==> config.mk <==
export PLATFORM = ihp-sg13g2
export DESIGN_NAME = weight_skew_buffer_flat
export DESIGN_NICKNAME = d
export VERILOG_FILES = /design/src/rtl/weight_skew_buffer_if.sv /design/src/rtl/weight_skew_buffer.sv /design/src/flat_wrapper.sv
export SDC_FILE = /design/constraint.sdc
export NUM_CORES = 1
export LEC_CHECK = 0
export BUFFER_PORTS_ARGS = -buffer_cell sg13g2_buf_2
export CORE_UTILIZATION = 55
export DETAILED_ROUTE_END_ITERATION = 10
export PLACE_DENSITY = 0.79
export SYNTH_ARGS = -nofsm -noshare
export SYNTH_HDL_FRONTEND = slang
export SYNTH_SLANG_ARGS = --single-unit
==> constraint.sdc <==
create_clock -name clk -period 1.09 [get_ports clk]
set_input_delay 0.0545 -clock clk [delete_from_list [all_inputs] [get_ports clk]]
set_output_delay 0.0545 -clock clk [all_outputs]
set_load 0.005 [all_outputs]
==> src/rtl/weight_skew_buffer_if.sv <==
// Write-side and stream-side signal bundle for the double-buffered weight skew buffer.
// The master drives loads and stream requests; the slave is the buffer itself.
interface weight_skew_buffer_if #(
    parameter int unsigned COLS       = 4,
    parameter int unsigned W_BITWIDTH = 8,
    parameter int unsigned DEPTH      = 16
);
    localparam int unsigned CW = (COLS > 1) ? $clog2(COLS) : 1;
    localparam int unsigned AW = (DEPTH > 1) ? $clog2(DEPTH) : 1;
    localparam int unsigned LW = $clog2(DEPTH + 1);

    logic                                 wr_en;
    logic [CW-1:0]                        wr_col;
    logic [AW-1:0]                        wr_addr;
    logic [W_BITWIDTH-1:0]                wr_data;
    logic                                 wr_commit;
    logic                                 wr_ready;
    logic                                 start;
    logic [LW-1:0]                        len;
    logic                                 rev;
    logic                                 busy;
    logic                                 done;
    logic [COLS-1:0]                      o_valid;
    logic [COLS-1:0][W_BITWIDTH-1:0]      o_data;

    modport master (
        output wr_en, wr_col, wr_addr, wr_data, wr_commit, start, len, rev,
        input  wr_ready, busy, done, o_valid, o_data
    );

    modport slave (
        input  wr_en, wr_col, wr_addr, wr_data, wr_commit, start, len, rev,
        output wr_ready, busy, done, o_valid, o_data
    );
endinterface

==> src/rtl/weight_skew_buffer.sv <==
// Ping-pong weight store feeding the systolic array's top edge: the shadow bank is loaded
// while the active bank streams rows to lane 0, with lane j replaying lane 0 j cycles later.
module weight_skew_buffer #(
    parameter int unsigned COLS       = 4,
    parameter int unsigned W_BITWIDTH = 8,
    parameter int unsigned DEPTH      = 16
) (
    input  logic                 clk,
    input  logic                 rstn,
    weight_skew_buffer_if.slave  bus
);
    localparam int unsigned CW         = (COLS > 1) ? $clog2(COLS) : 1;
    localparam int unsigned AW         = (DEPTH > 1) ? $clog2(DEPTH) : 1;
    localparam int unsigned LW         = $clog2(DEPTH + 1);
    localparam int unsigned DW         = (COLS > 1) ? $clog2(COLS) : 1;
    localparam int unsigned DRAIN_LAST = (COLS > 1) ? COLS - 2 : 0;

    typedef enum logic [1:0] {StIdle, StStream, StDrain, StDone} state_e;

    state_e                        r_state, w_state_nxt;
    logic [1:0]                    r_full, w_full_nxt;
    logic                          r_wr_bank, w_wr_bank_nxt;
    logic                          r_rd_bank, w_rd_bank_nxt;
    logic [LW-1:0]                 r_len, w_len_nxt;
    logic [LW-1:0]                 r_cnt, w_cnt_nxt;
    logic                          r_rev, w_rev_nxt;
    logic [DW-1:0]                 r_drain, w_drain_nxt;
    logic [COLS-1:0]               r_vld;
    logic [COLS-1:0][AW-1:0]       r_addr;
    logic                          w_vld0_nxt;
    logic [AW-1:0]                 w_addr0_nxt;

    logic [W_BITWIDTH-1:0]         r_mem [2][COLS][DEPTH];

    logic                          w_wr_ready;
    logic                          w_addr_ok;
    logic                          w_col_ok;
    logic                          w_wr_fire;
    logic                          w_commit_fire;
    logic                          w_start_ok;
    logic                          w_done_state;

    // Range checks collapse to constants when the index space is exactly a power of two.
    if ((1 << AW) == DEPTH) begin : g_addr_pow2
        assign w_addr_ok = 1'b1;
    end else begin : g_addr_chk
        assign w_addr_ok = (bus.wr_addr < AW'(DEPTH));
    end

    if ((1 << CW) == COLS) begin : g_col_pow2
        assign w_col_ok = 1'b1;
    end else begin : g_col_chk
        assign w_col_ok = (bus.wr_col < CW'(COLS));
    end

    assign w_wr_ready    = ~r_full[r_wr_bank];
    assign w_wr_fire     = bus.wr_en & w_wr_ready & w_addr_ok & w_col_ok;
    assign w_commit_fire = bus.wr_commit & w_wr_ready;
    assign w_start_ok    = bus.start & r_full[r_rd_bank] & (bus.len != '0) &
                           (bus.len <= LW'(DEPTH));
    assign w_done_state  = (r_state == StDone);

    // Weight storage is deliberately left unreset.
    always_ff @(posedge clk) begin
        if (w_wr_fire) begin
            r_mem[r_wr_bank][bus.wr_col][bus.wr_addr] <= bus.wr_data;
        end
    end

    always_comb begin
        w_full_nxt    = r_full;
        w_wr_bank_nxt = r_wr_bank;
        if (w_commit_fire) begin
            w_full_nxt[r_wr_bank] = 1'b1;
            w_wr_bank_nxt         = ~r_wr_bank;
        end
        // Commit and DONE never target the same bank: one needs it empty, the other full.
        if (w_done_state) begin
            w_full_nxt[r_rd_bank] = 1'b0;
        end
    end

    always_comb begin
        w_state_nxt   = r_state;
        w_cnt_nxt     = r_cnt;
        w_len_nxt     = r_len;
        w_rev_nxt     = r_rev;
        w_drain_nxt   = r_drain;
        w_rd_bank_nxt = r_rd_bank;
        w_vld0_nxt    = 1'b0;
        w_addr0_nxt   = r_addr[0];
        unique case (r_state)
            StIdle: begin
                if (w_start_ok) begin
                    w_state_nxt = StStream;
                    w_vld0_nxt  = 1'b1;
                    w_cnt_nxt   = LW'(1);
                    w_len_nxt   = bus.len;
                    w_rev_nxt   = bus.rev;
                    w_addr0_nxt = bus.rev ? AW'(bus.len - LW'(1)) : '0;
                end
            end
            StStream: begin
                if (r_cnt == r_len) begin
                    w_state_nxt = (COLS > 1) ? StDrain : StDone;
                    w_drain_nxt = '0;
                end else begin
                    w_vld0_nxt  = 1'b1;
                    w_cnt_nxt   = r_cnt + LW'(1);
                    w_addr0_nxt = r_rev ? (r_addr[0] - AW'(1)) : (r_addr[0] + AW'(1));
                end
            end
            StDrain: begin
                // Hold until the last lane has replayed its final row.
                if (r_drain == DW'(DRAIN_LAST)) begin
                    w_state_nxt = StDone;
                end else begin
                    w_drain_nxt = r_drain + DW'(1);
                end
            end
            StDone: begin
                w_state_nxt   = StIdle;
                w_rd_bank_nxt = ~r_rd_bank;
            end
            default: w_state_nxt = StIdle;
        endcase
    end

    always_ff @(posedge clk or negedge rstn) begin
        if (!rstn) begin
            r_state   <= StIdle;
            r_full    <= '0;
            r_wr_bank <= 1'b0;
            r_rd_bank <= 1'b0;
            r_len     <= '0;
            r_cnt     <= '0;
            r_rev     <= 1'b0;
            r_drain   <= '0;
        end else begin
            r_state   <= w_state_nxt;
            r_full    <= w_full_nxt;
            r_wr_bank <= w_wr_bank_nxt;
            r_rd_bank <= w_rd_bank_nxt;
            r_len     <= w_len_nxt;
            r_cnt     <= w_cnt_nxt;
            r_rev     <= w_rev_nxt;
            r_drain   <= w_drain_nxt;
        end
    end

    // Skew pipeline: each lane carries lane 0's valid and row address, one cycle later per lane.
    always_ff @(posedge clk or negedge rstn) begin
        if (!rstn) begin
            r_vld  <= '0;
            r_addr <= '0;
        end else begin
            r_vld[0]  <= w_vld0_nxt;
            r_addr[0] <= w_addr0_nxt;
            for (int j = 1; j < COLS; j++) begin
                r_vld[j]  <= r_vld[j-1];
                r_addr[j] <= r_addr[j-1];
            end
        end
    end

    always_comb begin
        bus.o_data = '0;
        for (int j = 0; j < COLS; j++) begin
            if (r_vld[j]) begin
                bus.o_data[j] = r_mem[r_rd_bank][j][r_addr[j]];
            end
        end
    end

    assign bus.o_valid  = r_vld;
    assign bus.wr_ready = w_wr_ready;
    assign bus.busy     = (r_state != StIdle);
    assign bus.done     = w_done_state;

endmodule
==> src/flat_wrapper.sv <==
// flat-port wrapper written by rule: the top's interface ports become plain ports
module weight_skew_buffer_flat 
#(
    parameter int unsigned COLS       = 4,
    parameter int unsigned W_BITWIDTH = 8,
    parameter int unsigned DEPTH      = 16
)
  (clk, rstn, bus_wr_en, bus_wr_col, bus_wr_addr, bus_wr_data, bus_wr_commit, bus_start, bus_len, bus_rev, bus_wr_ready, bus_busy, bus_done, bus_o_valid, bus_o_data);
  weight_skew_buffer_if #(.COLS(COLS), .W_BITWIDTH(W_BITWIDTH), .DEPTH(DEPTH)) bus_i ();
  input  logic clk;
  input  logic rstn;
  input wire logic [$bits(bus_i.wr_en)-1:0] bus_wr_en;
  input wire logic [$bits(bus_i.wr_col)-1:0] bus_wr_col;
  input wire logic [$bits(bus_i.wr_addr)-1:0] bus_wr_addr;
  input wire logic [$bits(bus_i.wr_data)-1:0] bus_wr_data;
  input wire logic [$bits(bus_i.wr_commit)-1:0] bus_wr_commit;
  input wire logic [$bits(bus_i.start)-1:0] bus_start;
  input wire logic [$bits(bus_i.len)-1:0] bus_len;
  input wire logic [$bits(bus_i.rev)-1:0] bus_rev;
  output wire logic [$bits(bus_i.wr_ready)-1:0] bus_wr_ready;
  output wire logic [$bits(bus_i.busy)-1:0] bus_busy;
  output wire logic [$bits(bus_i.done)-1:0] bus_done;
  output wire logic [$bits(bus_i.o_valid)-1:0] bus_o_valid;
  output wire logic [$bits(bus_i.o_data)-1:0] bus_o_data;
  assign bus_i.wr_en = bus_wr_en;
  assign bus_i.wr_col = bus_wr_col;
  assign bus_i.wr_addr = bus_wr_addr;
  assign bus_i.wr_data = bus_wr_data;
  assign bus_i.wr_commit = bus_wr_commit;
  assign bus_i.start = bus_start;
  assign bus_i.len = bus_len;
  assign bus_i.rev = bus_rev;
  assign bus_wr_ready = bus_i.wr_ready;
  assign bus_busy = bus_i.busy;
  assign bus_done = bus_i.done;
  assign bus_o_valid = bus_i.o_valid;
  assign bus_o_data = bus_i.o_data;
  weight_skew_buffer #(.COLS(COLS), .W_BITWIDTH(W_BITWIDTH), .DEPTH(DEPTH)) u_core (.clk(clk), .rstn(rstn), .bus(bus_i));
endmodule
After elaboration in Yosys (flattened, before gate mapping)
Memories as Yosys holds them, arrays and structs flattened.
Cells that the tools add are included.
{"block": "classes", "add_sub_neg": 5, "order_cmp": 13, "n_eq_ne": 10, "muxes": 50, "bitwise": 17, "n_reduce_logical": 13}
{"cell": "$mux 512", "count": 1}
{"cell": "$demux 128 s2", "count": 1}
{"cell": "$bmux 8 s4", "count": 4}
{"cell": "$mux 128", "count": 1}
{"cell": "$mux 8", "count": 13}
{"cell": "$demux 8 s4", "count": 1}
{"cell": "$ge 5x5->1 const B", "count": 5}
{"cell": "$not 4->5", "count": 5}
{"cell": "$mux 4", "count": 4}
{"cell": "$mux 2", "count": 7}
{"cell": "$mux 5", "count": 2}
{"cell": "$pmux 5 s2", "count": 1}
{"cell": "$mux 1", "count": 9}
{"cell": "$reduce_and 3->1", "count": 3}
{"cell": "$pmux 2 s4", "count": 1}
{"cell": "$pmux 4 s2", "count": 1}
{"cell": "$sub 4x1->4 const B", "count": 2}
{"cell": "$eq 2x2->1 const B", "count": 3}
{"cell": "$ne 2x1->1 const B", "count": 3}
{"cell": "$reduce_bool 2->1", "count": 3}
{"cell": "$add 5x1->5 const B", "count": 1}
{"cell": "$and 1x1->1", "count": 5}
{"cell": "$eq 5x5->1", "count": 1}
{"cell": "$le 5x5->1 const B", "count": 1}
{"cell": "21 further kinds", "count": 30}
{"block": "totals", "regBits": 39, "ram_bits": 1024, "in_bits": 25, "output_inout_bits": 39, "word_cells": 122, "n_memories": 1}
{"name": "u_core.r_mem", "words": 2, "word_bits": 512, "read_ports": 1, "rd_clocked_by_memory_dff": 0, "wr": 1, "line": "weight_skew_buffer.sv:33", "source": "logic [W_BITWIDTH-1:0] r_mem [2][COLS][DEPTH];"}

Depth between registers and ports, before layout
Gate-level depths: netlist of run 1.
{"block": "depth", "depth_word": 8, "ltp_mapped": 8, "mapped_depth_nobuf": 6}

Worst setup path after synthesis of run 1
Ideal clock, no wire load.
{"block": "synth_path", "path_kind": "register to register", "startpoint": "reg u_core.r_wr_bank", "endpoint": "mem u_core.r_mem[1][32] (netlist bit)", "setup_ps": 122, "t_arrival_ps": 963, "t_required_ps": 968, "path_slack_ps": 5, "stages_incl_launch_ff": 9, "n_path_buf": 4, "period_less_slack_ps": 1085, "path_cell_list": "dfrbpq_1 > buf_8 > nor2b_2 > nand4_1 > buf_4 > buf_8 > nor2_2 > buf_8 > mux2_1"}
{"block": "synth_via", "elab_chain_cells": 6}
{"item": "start: declaration", "line": "weight_skew_buffer.sv:22", "source": "logic r_wr_bank, w_wr_bank_nxt;"}
{"item": "start signal: assignment", "line": "weight_skew_buffer.sv:142", "source": "r_wr_bank <= w_wr_bank_nxt;"}
{"item": "$mux 1 (not written as such) (2 in a row)", "line": "weight_skew_buffer.sv:56", "source": "assign w_wr_ready = ~r_full[r_wr_bank];"}
{"item": "$not 1->1", "line": "weight_skew_buffer.sv:56"}
{"item": "$and 1x1->1", "line": "weight_skew_buffer.sv:57", "source": "assign w_wr_fire = bus.wr_en & w_wr_ready & w_addr_ok & w_col_ok;"}
{"item": "$mux 1", "line": "weight_skew_buffer.sv:65", "source": "if (w_wr_fire) begin"}
{"item": "$mux 512 (not written as such)", "line": "weight_skew_buffer.sv:66", "source": "r_mem[r_wr_bank][bus.wr_col][bus.wr_addr] <= bus.wr_data;"}
{"item": "end: declaration", "line": "weight_skew_buffer.sv:33"}
Several ways; a longest one is shown, not always the timed one. The select of a mux whose other input is x is not followed.

Final worst setup path of run 1
{"block": "layout_path", "startpoint": "reg u_core.r_addr[5] (netlist bit)", "endpoint": "out bus_o_data[13]"}
{"block": "layout_via", "elab_chain_cells": 5}
{"item": "start: declaration", "line": "weight_skew_buffer.sv:29", "source": "logic [COLS-1:0][AW-1:0] r_addr;"}
{"item": "start signal: indexed assignment", "line": "weight_skew_buffer.sv:161", "source": "r_addr[j] <= r_addr[j-1];"}
{"item": "$not 4->5 (not written as such)", "line": "weight_skew_buffer.sv:170", "source": "bus.o_data[j] = r_mem[r_rd_bank][j][r_addr[j]];"}
{"item": "$bmux 8 s4", "line": "weight_skew_buffer.sv:170"}
{"item": "$mux 8 (not written as such) (2 in a row)", "line": "weight_skew_buffer.sv:170"}
{"item": "$mux 8", "line": "weight_skew_buffer.sv:169", "source": "if (r_vld[j]) begin"}
{"item": "end: declaration", "line": "flat_wrapper.sv:24", "source": "output wire logic [$bits(bus_i.o_data)-1:0] bus_o_data;"}
No other way between the ends. The select of a mux whose other input is x is not followed.

==> flow_summary.json, run 1 <==
{
  "area_delta_synth_final_pct": 27.23,
  "drtPass1Iterations": 5,
  "worstSetupStartpointType": "register",
  "drv_cap": 0,
  "rows": 108,
  "core_area_sq_mm": 0.1677,
  "grt_pass1_wl_um": 271300,
  "power_per_cell_area_mw_per_mm2": 1053,
  "rsz0062_at_grt": "true",
  "die_y_um": 446.3,
  "yosys-top-cells-area": "dfrbpq_1, mux2_1, mux4_1",
  "yosys.area.top_type": "dfrbpq_1",
  "clock_latency_ns": 0.42,
  "slew_headroom_pct": 87.43,
  "yosysSeqAreaShare_pct": 55.97,
  "clk_path_buf_depth": 4,
  "setup_viol": 1065,
  "grt_use_total_pct": 11.75,
  "diodes": 0,
  "finalCriticalPeriod_ns": 1.844,
  "p_leak_uw": 4.226,
  "first_iter_violations": 1927,
  "cp.arrival_ns": 1.79,
  "synth.distinct_cells": 40,
  "nNetsFinal": 5206,
  "h-tree-depth": 5,
  "status": "finished with violations",
  "clkTransAtPathRegs_ns": 0.02,
  "grt_max_degree": 17,
  "cp_max_fo": 7,
  "skew_ns": 0.01711,
  "wl_per_cell_um": 35.83,
  "wirelength_um": 185800,
  "hold_ws_ns": 0.05456,
  "max_freq_mhz": 542.3,
  "layout-drive-gt1-share_pct": 19.32,
  "drv_slew": 0,
  "routabilityCongestion": 0.4616,
  "grt_overflow": 0,
  "cts_root_buf": "buf_16",
  "grt_pass1_vias": 34100,
  "antenna_found_initial": 0,
  "nWellTaps": 0,
  "drc_errors": 0,
  "hold_path.class": "in2reg",
  "fp.dieW_um": 446.3,
  "yosysMostFrequentCell": "mux2_1",
  "drt.antenna.violating_nets": 0,
  "hold_violations": 0,
  "end_kind": "primary output",
  "yosysWarnings": 1,
  "die_area_sq_mm": 0.1992,
  "vdd_drop_max_mv": 14.66,
  "ios": 64,
  "use_metal4_pct": 0.1523,
  "numCtsBuffers": 182,
  "postSynthAreaPerCell_sq_um": 26.84,
  "synth_top_area_share_pct": 55.97,
  "ys.flop_type": "dfrbpq_1",
  "violations": "max-fanout violations, negative setup slack",
  "drv_fanout": 1,
  "port_buffers": 63,
  "grt_use_metal2_pct": 29.05,
  "timing.setup.tns_ns": -65.66,
  "viasPerCell": 6.171,
  "via_count": 32000,
  "fin_ws_ns": -0.7539,
  "cts_tree": "done",
  "crit_type": "reg2out",
  "grt-busiest-layer": "Metal2",
  "synthCells": 3467,
  "numClockSinks": 1063,
  "worst_pin_slew_ns": 0.3152,
  "start_util_pct": 55.47,
  "netlist_area_sq_mm": 0.09305,
  "grt_use_metal3_pct": 18.69,
  "pre_cts_ws_ns": -0.5195,
  "hpwl_um": 129900,
  "ys_seq_elements": 1063,
  "cp.required_ns": 1.04,
  "yosys-top-cells-count": "mux2_1, dfrbpq_1, mux4_1",
  "finalCritPeriodShare_pct": 169.2
}
## power breakdown
group	switching, uW	total [uW]	internal (uW)
combinational	11200	30800	19500
clock	12200	37200	25000
sequential	999	56700	55700
total	24500	125000	100000
## critical path, stage by stage (launching register included)
cell	delay [ns]
dfrbpq_2	0.22
buf_16	0.10
buf_1	0.17
mux4_1	0.29
mux2_1	0.12
nand3_1	0.05
nand4_1	0.21
buf_4	0.14
buf_8	0.07
## metrics by stage
step | total power (uW) | utilization (%) | instance area, sq um | cells
final | 124600 | 70.57 | 118400 | 5185
after global routing | 127400 | 70.57 | 118400 | 5185
after CTS | 122500 | 69.66 | 116800 | 5135
after detailed placement | 82780 | 63.07 | 105800 | 4891
after global placement | 82490 | 63.06 | 105800 | 4888
after floorplan | 75290 | - | 100500 | 4490
## cell usage in the layout, fill, tap and decap left out, types with 19 or more instances in the layout
cell,n
mux2_1,1121
dfrbpq_1,1054
tiehi,1024
buf_1,337
buf_8,285
buf_16,249
mux4_1,238
buf_2,190
nand2_2,82
nor2_2,79
nor2_1,51
o21ai_1,48
a22oi_1,44
buf_4,37
nand2b_1,33
nand2_1,31
nor2b_1,28
and2_1,25
a221oi_1,24
nand3_1,24
a21oi_1,19
## cell families (layout without fill, tap and decap cells)
kind of cell | Yosys count | after routing | share of synthesized area [%]
XOR/XNOR | 10 | 10 | 0.1560
AO/OA/AOI/OAI | 151 | 151 | 1.712
multiplexers | 1363 | 1363 | 31.68
flip-flops | 1063 | 1063 | 55.97
buffers and inverters | 445 | 1140 | 6.228
other | 1 | 1024 | 0.007800
AND/OR/NAND/NOR | 434 | 434 | 4.243
## worst paths after layout
check / start / to / slack [ns] / cells past startpoint
worst min-delay path: bus_wr_data[2] / u_core.r_mem[0][202] / 0.05 / 2
worst max-delay path: u_core.r_addr[5] / bus_o_data[13] / -0.75 / 8
max in group asynchronous: rstn / u_core.r_addr[0] / 0.41 / 3
worst max register to register: u_core.r_rd_bank / u_core.r_addr[2] / -0.28 / 8
worst min register to register: u_core.r_mem[1][17] / u_core.r_mem[1][17] / 0.31 / 1
min in group asynchronous: rstn / u_core.r_cnt[3] / 0.32 / 2
## layer usage
metal | vias to the layer above | routed length, um
Metal4 | 2 | 5142
Metal5 | - | 8
Metal3 | 718 | 79720
Metal2 | 15250 | 100900
Metal1 | 16020 | -
## area by class of cell
| class | instances | area [sq um] |
|---|---|---|
| inverter | 28 | 183.3 |
| fill | 6249 | 49360 |
| tie | 1024 | 7432 |
| clock inverter | 1 | 5.443 |
| timing repair buffer | 924 | 14450 |
| sequential | 1063 | 52090 |
| multi-input combinational | 1958 | 35730 |
| clock buffer | 187 | 8482 |
## registers in the layout, indices dropped and copies added (netlist names)
| signal | flops |
|---|---|
| u_core.bus.o_valid | 4 |
| u_core.r_state | 2 |
| u_core.r_drain | 2 |
| u_core.r_wr_bank | 1 |
| u_core.r_full | 2 |
| u_core.r_rd_bank | 1 |
| u_core.r_rev | 1 |
| u_core.r_addr | 16 |
| u_core.r_cnt | 5 |
| u_core.r_len | 5 |
| u_core.r_mem | 1024 |
## timing repair
action,in CTS,in global routing
pin swaps,84,69
setup endpoints to repair,923,1074
gates resized for setup,264,148
hold endpoints to repair,31,0
hold buffers,13,0
setup buffers,53,61
Note: power is estimated with default switching activity, not from simulation.
==> run 2: changes to the inputs <==
--- a/config.mk
+++ b/config.mk
@@ -7,8 +7,11 @@
 export LEC_CHECK = 0
 export BUFFER_PORTS_ARGS = -buffer_cell sg13g2_buf_2
 export CORE_UTILIZATION = 55
+export CTS_BUF_LIST = sg13g2_buf_8
 export DETAILED_ROUTE_END_ITERATION = 10
+export MAX_ROUTING_LAYER = Metal4
 export PLACE_DENSITY = 0.79
 export SYNTH_ARGS = -nofsm -noshare
 export SYNTH_HDL_FRONTEND = slang
 export SYNTH_SLANG_ARGS = --single-unit
+export TNS_END_PERCENT = 100
==> flow_summary.json, run 2 (synthesis gave the netlist of run 1 again) <==
{
  "status": "finished with violations",
  "violations": "max-fanout violations, negative setup slack",
  "postLayoutCoreUtil_pct": 68.01,
  "reg2reg_from": "u_core.r_rd_bank",
  "end_kind": "primary output",
  "wl_per_cell_um": 33.91,
  "crit_family": "multiplexers",
  "grt_overflow": 0,
  "via_count": 31130,
  "grt_pass1_vias": 33980,
  "place_inst": 4891,
  "hold_path.class": "in2reg",
  "critical-path-max-stage-delay_ns": 0.28,
  "drv_cap": 0,
  "layout-drive-gt1-share_pct": 19.21,
  "cp.arrival_ns": 1.84,
  "port_buffers": 63,
  "crit_type": "reg2out",
  "drtPass1Iterations": 5,
  "grt_use_total_pct": 15.52,
  "hpwl_um": 129900,
  "multi_input_area_sq_mm": 0.03570,
  "hp-start": "bus_wr_data[7]",
  "fin_cells": 5184,
  "power_per_cell_area_mw_per_mm2": 959.1,
  "nWellTaps": 0,
  "antenna_found_initial": 0,
  "wirelength_um": 175800,
  "fillers": 6807,
  "cts_root_buf": "buf_8",
  "fin_ws_ns": -0.8027,
  "hold_violations": 0,
  "area_delta_synth_final_pct": 22.61,
  "drv_fanout": 1,
  "numClockSinks": 1063,
  "drt.antenna.violating_nets": 0,
  "die_y_um": 446.3,
  "diodes": 0,
  "first_iter_violations": 1625,
  "rsz0062_at_grt": "true",
  "crit_path_start": "u_core.r_addr[1]",
  "regArea_sq_mm": 0.05210,
  "layout_common_cells": "mux2_1, dfrbpq_1, tiehi",
  "grt_max_degree": 17,
  "numCtsBuffers": 183,
  "worstSetupStartpointType": "register",
  "core_area_sq_mm": 0.1677,
  "drc_errors": 0,
  "max_freq_mhz": 528.4,
  "reg.largest.list": "u_core.r_mem (1024), u_core.r_addr (16)",
  "die_area_sq_mm": 0.1992,
  "fp.dieW_um": 446.3,
  "routabilityCongestion": 0.5672,
  "cts_tree": "done",
  "worst_pin_slew_ns": 0.3165,
  "ios": 64,
  "p_leak_uw": 4.314,
  "skew_ns": 0.01324,
  "clock_latency_ns": 0.47,
  "clk_path_buf_depth": 4,
  "start_util_pct": 55.47,
  "cp.required_ns": 1.04,
  "finalCriticalPeriod_ns": 1.893,
  "setup_viol": 1002,
  "h-tree-depth": 5,
  "largest-register": "u_core.r_mem",
  "crit_slowest_cell": "a221oi_1",
  "nNetsFinal": 5203,
  "rows": 108,
  "cp_cell_sequence": "buf_16 -> buf_16 -> mux4_1 -> mux4_1 -> inv_2 -> a221oi_1 -> buf_2",
  "slew_headroom_pct": 87.38,
  "vdd_drop_max_mv": 22.01,
  "final_common_cell": "mux2_1",
  "grt_pass1_wl_um": 263000,
  "largest_reg_flops": 1024,
  "finalCritPeriodShare_pct": 173.6,
  "viasPerCell": 6.005,
  "path_buf_inv": 4,
  "clkTransAtPathRegs_ns": 0.03,
  "cp_max_fo": 7,
  "drv_slew": 0
}
-- run 2: where the power goes --
group | total (uW) | internal, uW | switching, uW
clock network | 22800 | 12800 | 10000
logic | 30000 | 19200 | 10800
registers | 56600 | 55600 | 987
total | 109000 | 87500 | 21900
-- run 2: area by class of cell --
type | instances | area share, %
inverter | 28 | 0.1606
clock buffer | 189 | 3.908
clock inverter | 2 | 0.01908
timing repair buffer | 920 | 12.44
multi-input combinational | 1958 | 31.29
tie | 1024 | 6.514
sequential | 1063 | 45.67
-- run 2: path summary, 6_finish.rpt --
check	to	slack, ns	depth (start not counted)
worst min register to register	u_core.r_mem[1][220]	0.31	1
worst max register to register	u_core.r_addr[0]	-0.28	8
max in group asynchronous	u_core.r_addr[0]	0.46	3
worst max-delay path	bus_o_data[3]	-0.80	7
min in group asynchronous	u_core.r_cnt[3]	0.26	2
worst min-delay path	u_core.r_mem[0][327]	0.04	2
-- run 2: layer usage --
metal | wire (um) | up-vias | GRT usage (%)
Metal5 | 0 | - | -
Metal1 | - | 16040 | -
Metal3 | 77970 | 455 | 18.43
Metal4 | 3171 | 0 | 0.05634
Metal2 | 94650 | 14640 | 27.37
-- run 2: per-stage QoR --
step | power (uW) | instance area, sq um | hold slack [ns] | setup TNS [ns] | setup slack [ns]
2_1_floorplan | 75290 | 100500 | 0.1515 | 0 | 0.005016
3_3_place_gp | 82490 | 105800 | 0.2622 | -62.55 | -0.4250
3_5_place_dp | 82780 | 105800 | 0.2700 | -80.42 | -0.5195
4_1_cts | 108000 | 112900 | 0.002228 | -46.20 | -0.8404
5_1_grt | 112300 | 114100 | 0.001259 | -156.54 | -0.9222
6_report | 109400 | 114100 | 0.03706 | -76.84 | -0.8027
-- run 2: worst reg2reg max path: stages (launching register included) --
cell      delay, ns
dfrbpq_2       0.25
buf_16         0.12
buf_16         0.09
mux2_2         0.20
and4_1         0.11
and2_2         0.11
nor2_2         0.10
inv_2          0.06
a22oi_1        0.16
-- run 2: repair_timing --
action,CTS,global route
resized for setup,270,110
cloned,0,0
hold buffers,14,0
setup buffers,50,57
hold endpoints to repair,56,0
setup endpoints to repair,967,1078
pin swaps,87,79
==> run 3: changes to the inputs <==
--- a/config.mk
+++ b/config.mk
@@ -6,11 +6,14 @@
 export NUM_CORES = 1
 export LEC_CHECK = 0
 export BUFFER_PORTS_ARGS = -buffer_cell sg13g2_buf_2
-export CORE_UTILIZATION = 55
+export CAP_MARGIN = 5
+export CELL_PAD_IN_SITES_DETAIL_PLACEMENT = 0
+export CELL_PAD_IN_SITES_GLOBAL_PLACEMENT = 1
+export CORE_UTILIZATION = 50
 export CTS_BUF_LIST = sg13g2_buf_8
 export DETAILED_ROUTE_END_ITERATION = 10
 export MAX_ROUTING_LAYER = Metal4
-export PLACE_DENSITY = 0.79
+export PLACE_DENSITY = 0.81
 export SYNTH_ARGS = -nofsm -noshare
 export SYNTH_HDL_FRONTEND = slang
 export SYNTH_SLANG_ARGS = --single-unit
==> constraint.sdc (replaced) <==
create_clock -name clk -period 1.09 [get_ports clk]
set_input_delay 0.0545 -clock clk [delete_from_list [all_inputs] [get_ports clk]]
set_output_delay 0.0545 -clock clk [all_outputs]
set_load 0.01 [all_outputs]
==> flow_summary.json, run 3 (synthesis gave the netlist of run 1 again) <==
{
  "die_area_sq_mm": 0.2175,
  "timing.setup.tns_ns": -77.13,
  "hold_path.class": "in2reg",
  "viasPerCell": 5.884,
  "hpwl_um": 131800,
  "reg.largest.list": "u_core.r_mem (1024), u_core.r_addr (16)",
  "switching_share_pct": 20.13,
  "min_path_cells": 3,
  "skew_ns": 0.01919,
  "rr_worst_depth": 9,
  "grt_pass1_vias": 33830,
  "fp.dieW_um": 466.4,
  "wl_per_cell_um": 34.11,
  "layout-drive-gt1-share_pct": 19.20,
  "final_area_sq_mm": 0.1139,
  "grt_use_metal2_pct": 24.45,
  "hold_violations": 0,
  "vdd_drop_max_mv": 25.67,
  "rsz0062_at_grt": "true",
  "finalCriticalPeriod_ns": 1.859,
  "fin_ws_ns": -0.7688,
  "cts_tree": "done",
  "grt_overflow": 0,
  "grt_use_metal3_pct": 17.72,
  "regArea_sq_mm": 0.05210,
  "placed_area_sq_mm": 0.1063,
  "drc_errors": 0,
  "final_common_cell": "mux2_1",
  "clock_latency_ns": 0.48,
  "die_y_um": 466.4,
  "violations": "max-fanout violations, negative setup slack",
  "numCtsBuffers": 183,
  "cp_max_fo": 7,
  "start_util_pct": 50.54,
  "p_leak_uw": 5.270,
  "grt-busiest-layer": "Metal2",
  "p_seq_share_pct": 51.9,
  "numClockSinks": 1063,
  "drv_slew": 0,
  "end_kind": "primary output",
  "cp.required_ns": 1.04,
  "layout_common_cells": "mux2_1, dfrbpq_1, tiehi",
  "multi_input_area_sq_mm": 0.03572,
  "grt_max_degree": 17,
  "finalCritPeriodShare_pct": 170.5,
  "grt_pass1_wl_um": 262900,
  "nWellTaps": 0,
  "area_delta_synth_final_pct": 22.43,
  "p_comb_share_pct": 27.0,
  "rows": 113,
  "setup_viol": 986,
  "crit_type": "reg2out",
  "power_per_cell_area_mw_per_mm2": 955.7,
  "ios": 64,
  "fillers": 8454,
  "largest-register": "u_core.r_mem",
  "grt_use_total_pct": 14.40,
  "wirelength_um": 177300,
  "power.switching_uw": 21920,
  "h-tree-depth": 5,
  "drt.antenna.violating_nets": 0,
  "first_iter_violations": 1475,
  "clockPowerShare_pct": 21.0,
  "slew_headroom_pct": 87.19,
  "port_buffers": 63,
  "largest_reg_flops": 1024,
  "status": "finished with violations",
  "routabilityCongestion": 0.5582,
  "cts_root_buf": "buf_8",
  "clkTransAtPathRegs_ns": 0.03,
  "drtPass1Iterations": 5,
  "drv_fanout": 1,
  "p_int_uw": 86950,
  "postLayoutCoreUtil_pct": 61.87,
  "drv_cap": 0,
  "worst_pin_slew_ns": 0.3212,
  "max_freq_mhz": 538.0,
  "via_count": 30570,
  "core_area_sq_mm": 0.1841,
  "antenna_found_initial": 3,
  "use_metal4_pct": 0.2288,
  "nNetsFinal": 5209,
  "cp.arrival_ns": 1.80,
  "worstSetupStartpointType": "register",
  "clk_path_buf_depth": 4
}
## run 3: cell types whose count changed in the layout (fill, tap and decap cells not counted), sizes merged
| cell | change |
|---|---|
| inv | +2 |
| buf | +4 |
| antennanp | +4 |
| dlygate4sd3 | +2 |
## run 3: worst max-delay path, stage by stage (launching register included)
cell and delay (ns):
dfrbpq_2 0.21, buf_8 0.10, buf_16 0.08, buf_16 0.07
buf_8 0.07, buf_16 0.06, mux4_1 0.21, mux4_1 0.20
mux2_1 0.16, and2_1 0.10, buf_2 0.08
## run 3: metrics by stage
stage | instances | hold slack (ns) | worst slack [ns] | total power, uW
5_1_grt | 5194 | 0.01501 | -0.9226 | 112100
3_3_place_gp | 4917 | 0.2615 | -0.4476 | 83560
3_5_place_dp | 4919 | 0.2691 | -0.6546 | 83730
4_1_cts | 5173 | 0.01285 | -0.8244 | 108500
2_1_floorplan | 4490 | 0.1515 | 0.005016 | 75400
6_report | 5196 | 0.09727 | -0.7688 | 108900
## run 3: final timing paths
| kind | from | to | slack, ns |
|---|---|---|---|
| max reg2reg | u_core.r_rd_bank | u_core.r_addr[0] | -0.23 |
| min reg2reg | u_core.r_mem[0][298] | u_core.r_mem[0][298] | 0.32 |
| min in group asynchronous | rstn | u_core.r_rev | 0.31 |
| min | bus_wr_data[1] | u_core.r_mem[0][353] | 0.1 |
| max | u_core.r_addr[5] | bus_o_data[14] | -0.77 |
| max in group asynchronous | rstn | u_core.r_addr[5] | 0.49 |
## run 3: routing by layer
metal	part of all wire, %	wire (um)
Metal5	0	0
Metal4	1.4	2556
Metal3	46	81920
Metal2	52	92780
## run 3: power by group through the flow
stage          clock [uW]  sequential (uW)  combinational [uW]
2_1_floorplan           0            56500               18900
3_3_place_gp            0            57000               26600
3_5_place_dp            0            57000               26700
4_1_cts             23000            56500               29000
5_1_grt             24500            56600               31000
6_report            22900            56500               29400
## run 3: layout make-up
class | count | share of cell area (%)
multi-input cells | 1958 | 31.35
diodes | 4 | 0.01911
clock inverters | 4 | 0.03026
inverters | 28 | 0.1593
flip-flops and latches | 1063 | 45.74
repair buffers | 926 | 12.26
tie cells | 1024 | 6.524
clock buffers | 189 | 3.913
## run 3: what timing repair did
action | in CTS | in global routing
gates resized for setup | 262 | 50
hold buffers | 16 | 0
setup endpoints to repair | 1068 | 1078
pin swaps | 104 | 23
hold endpoints to repair | 78 | 0
setup buffers | 53 | 21
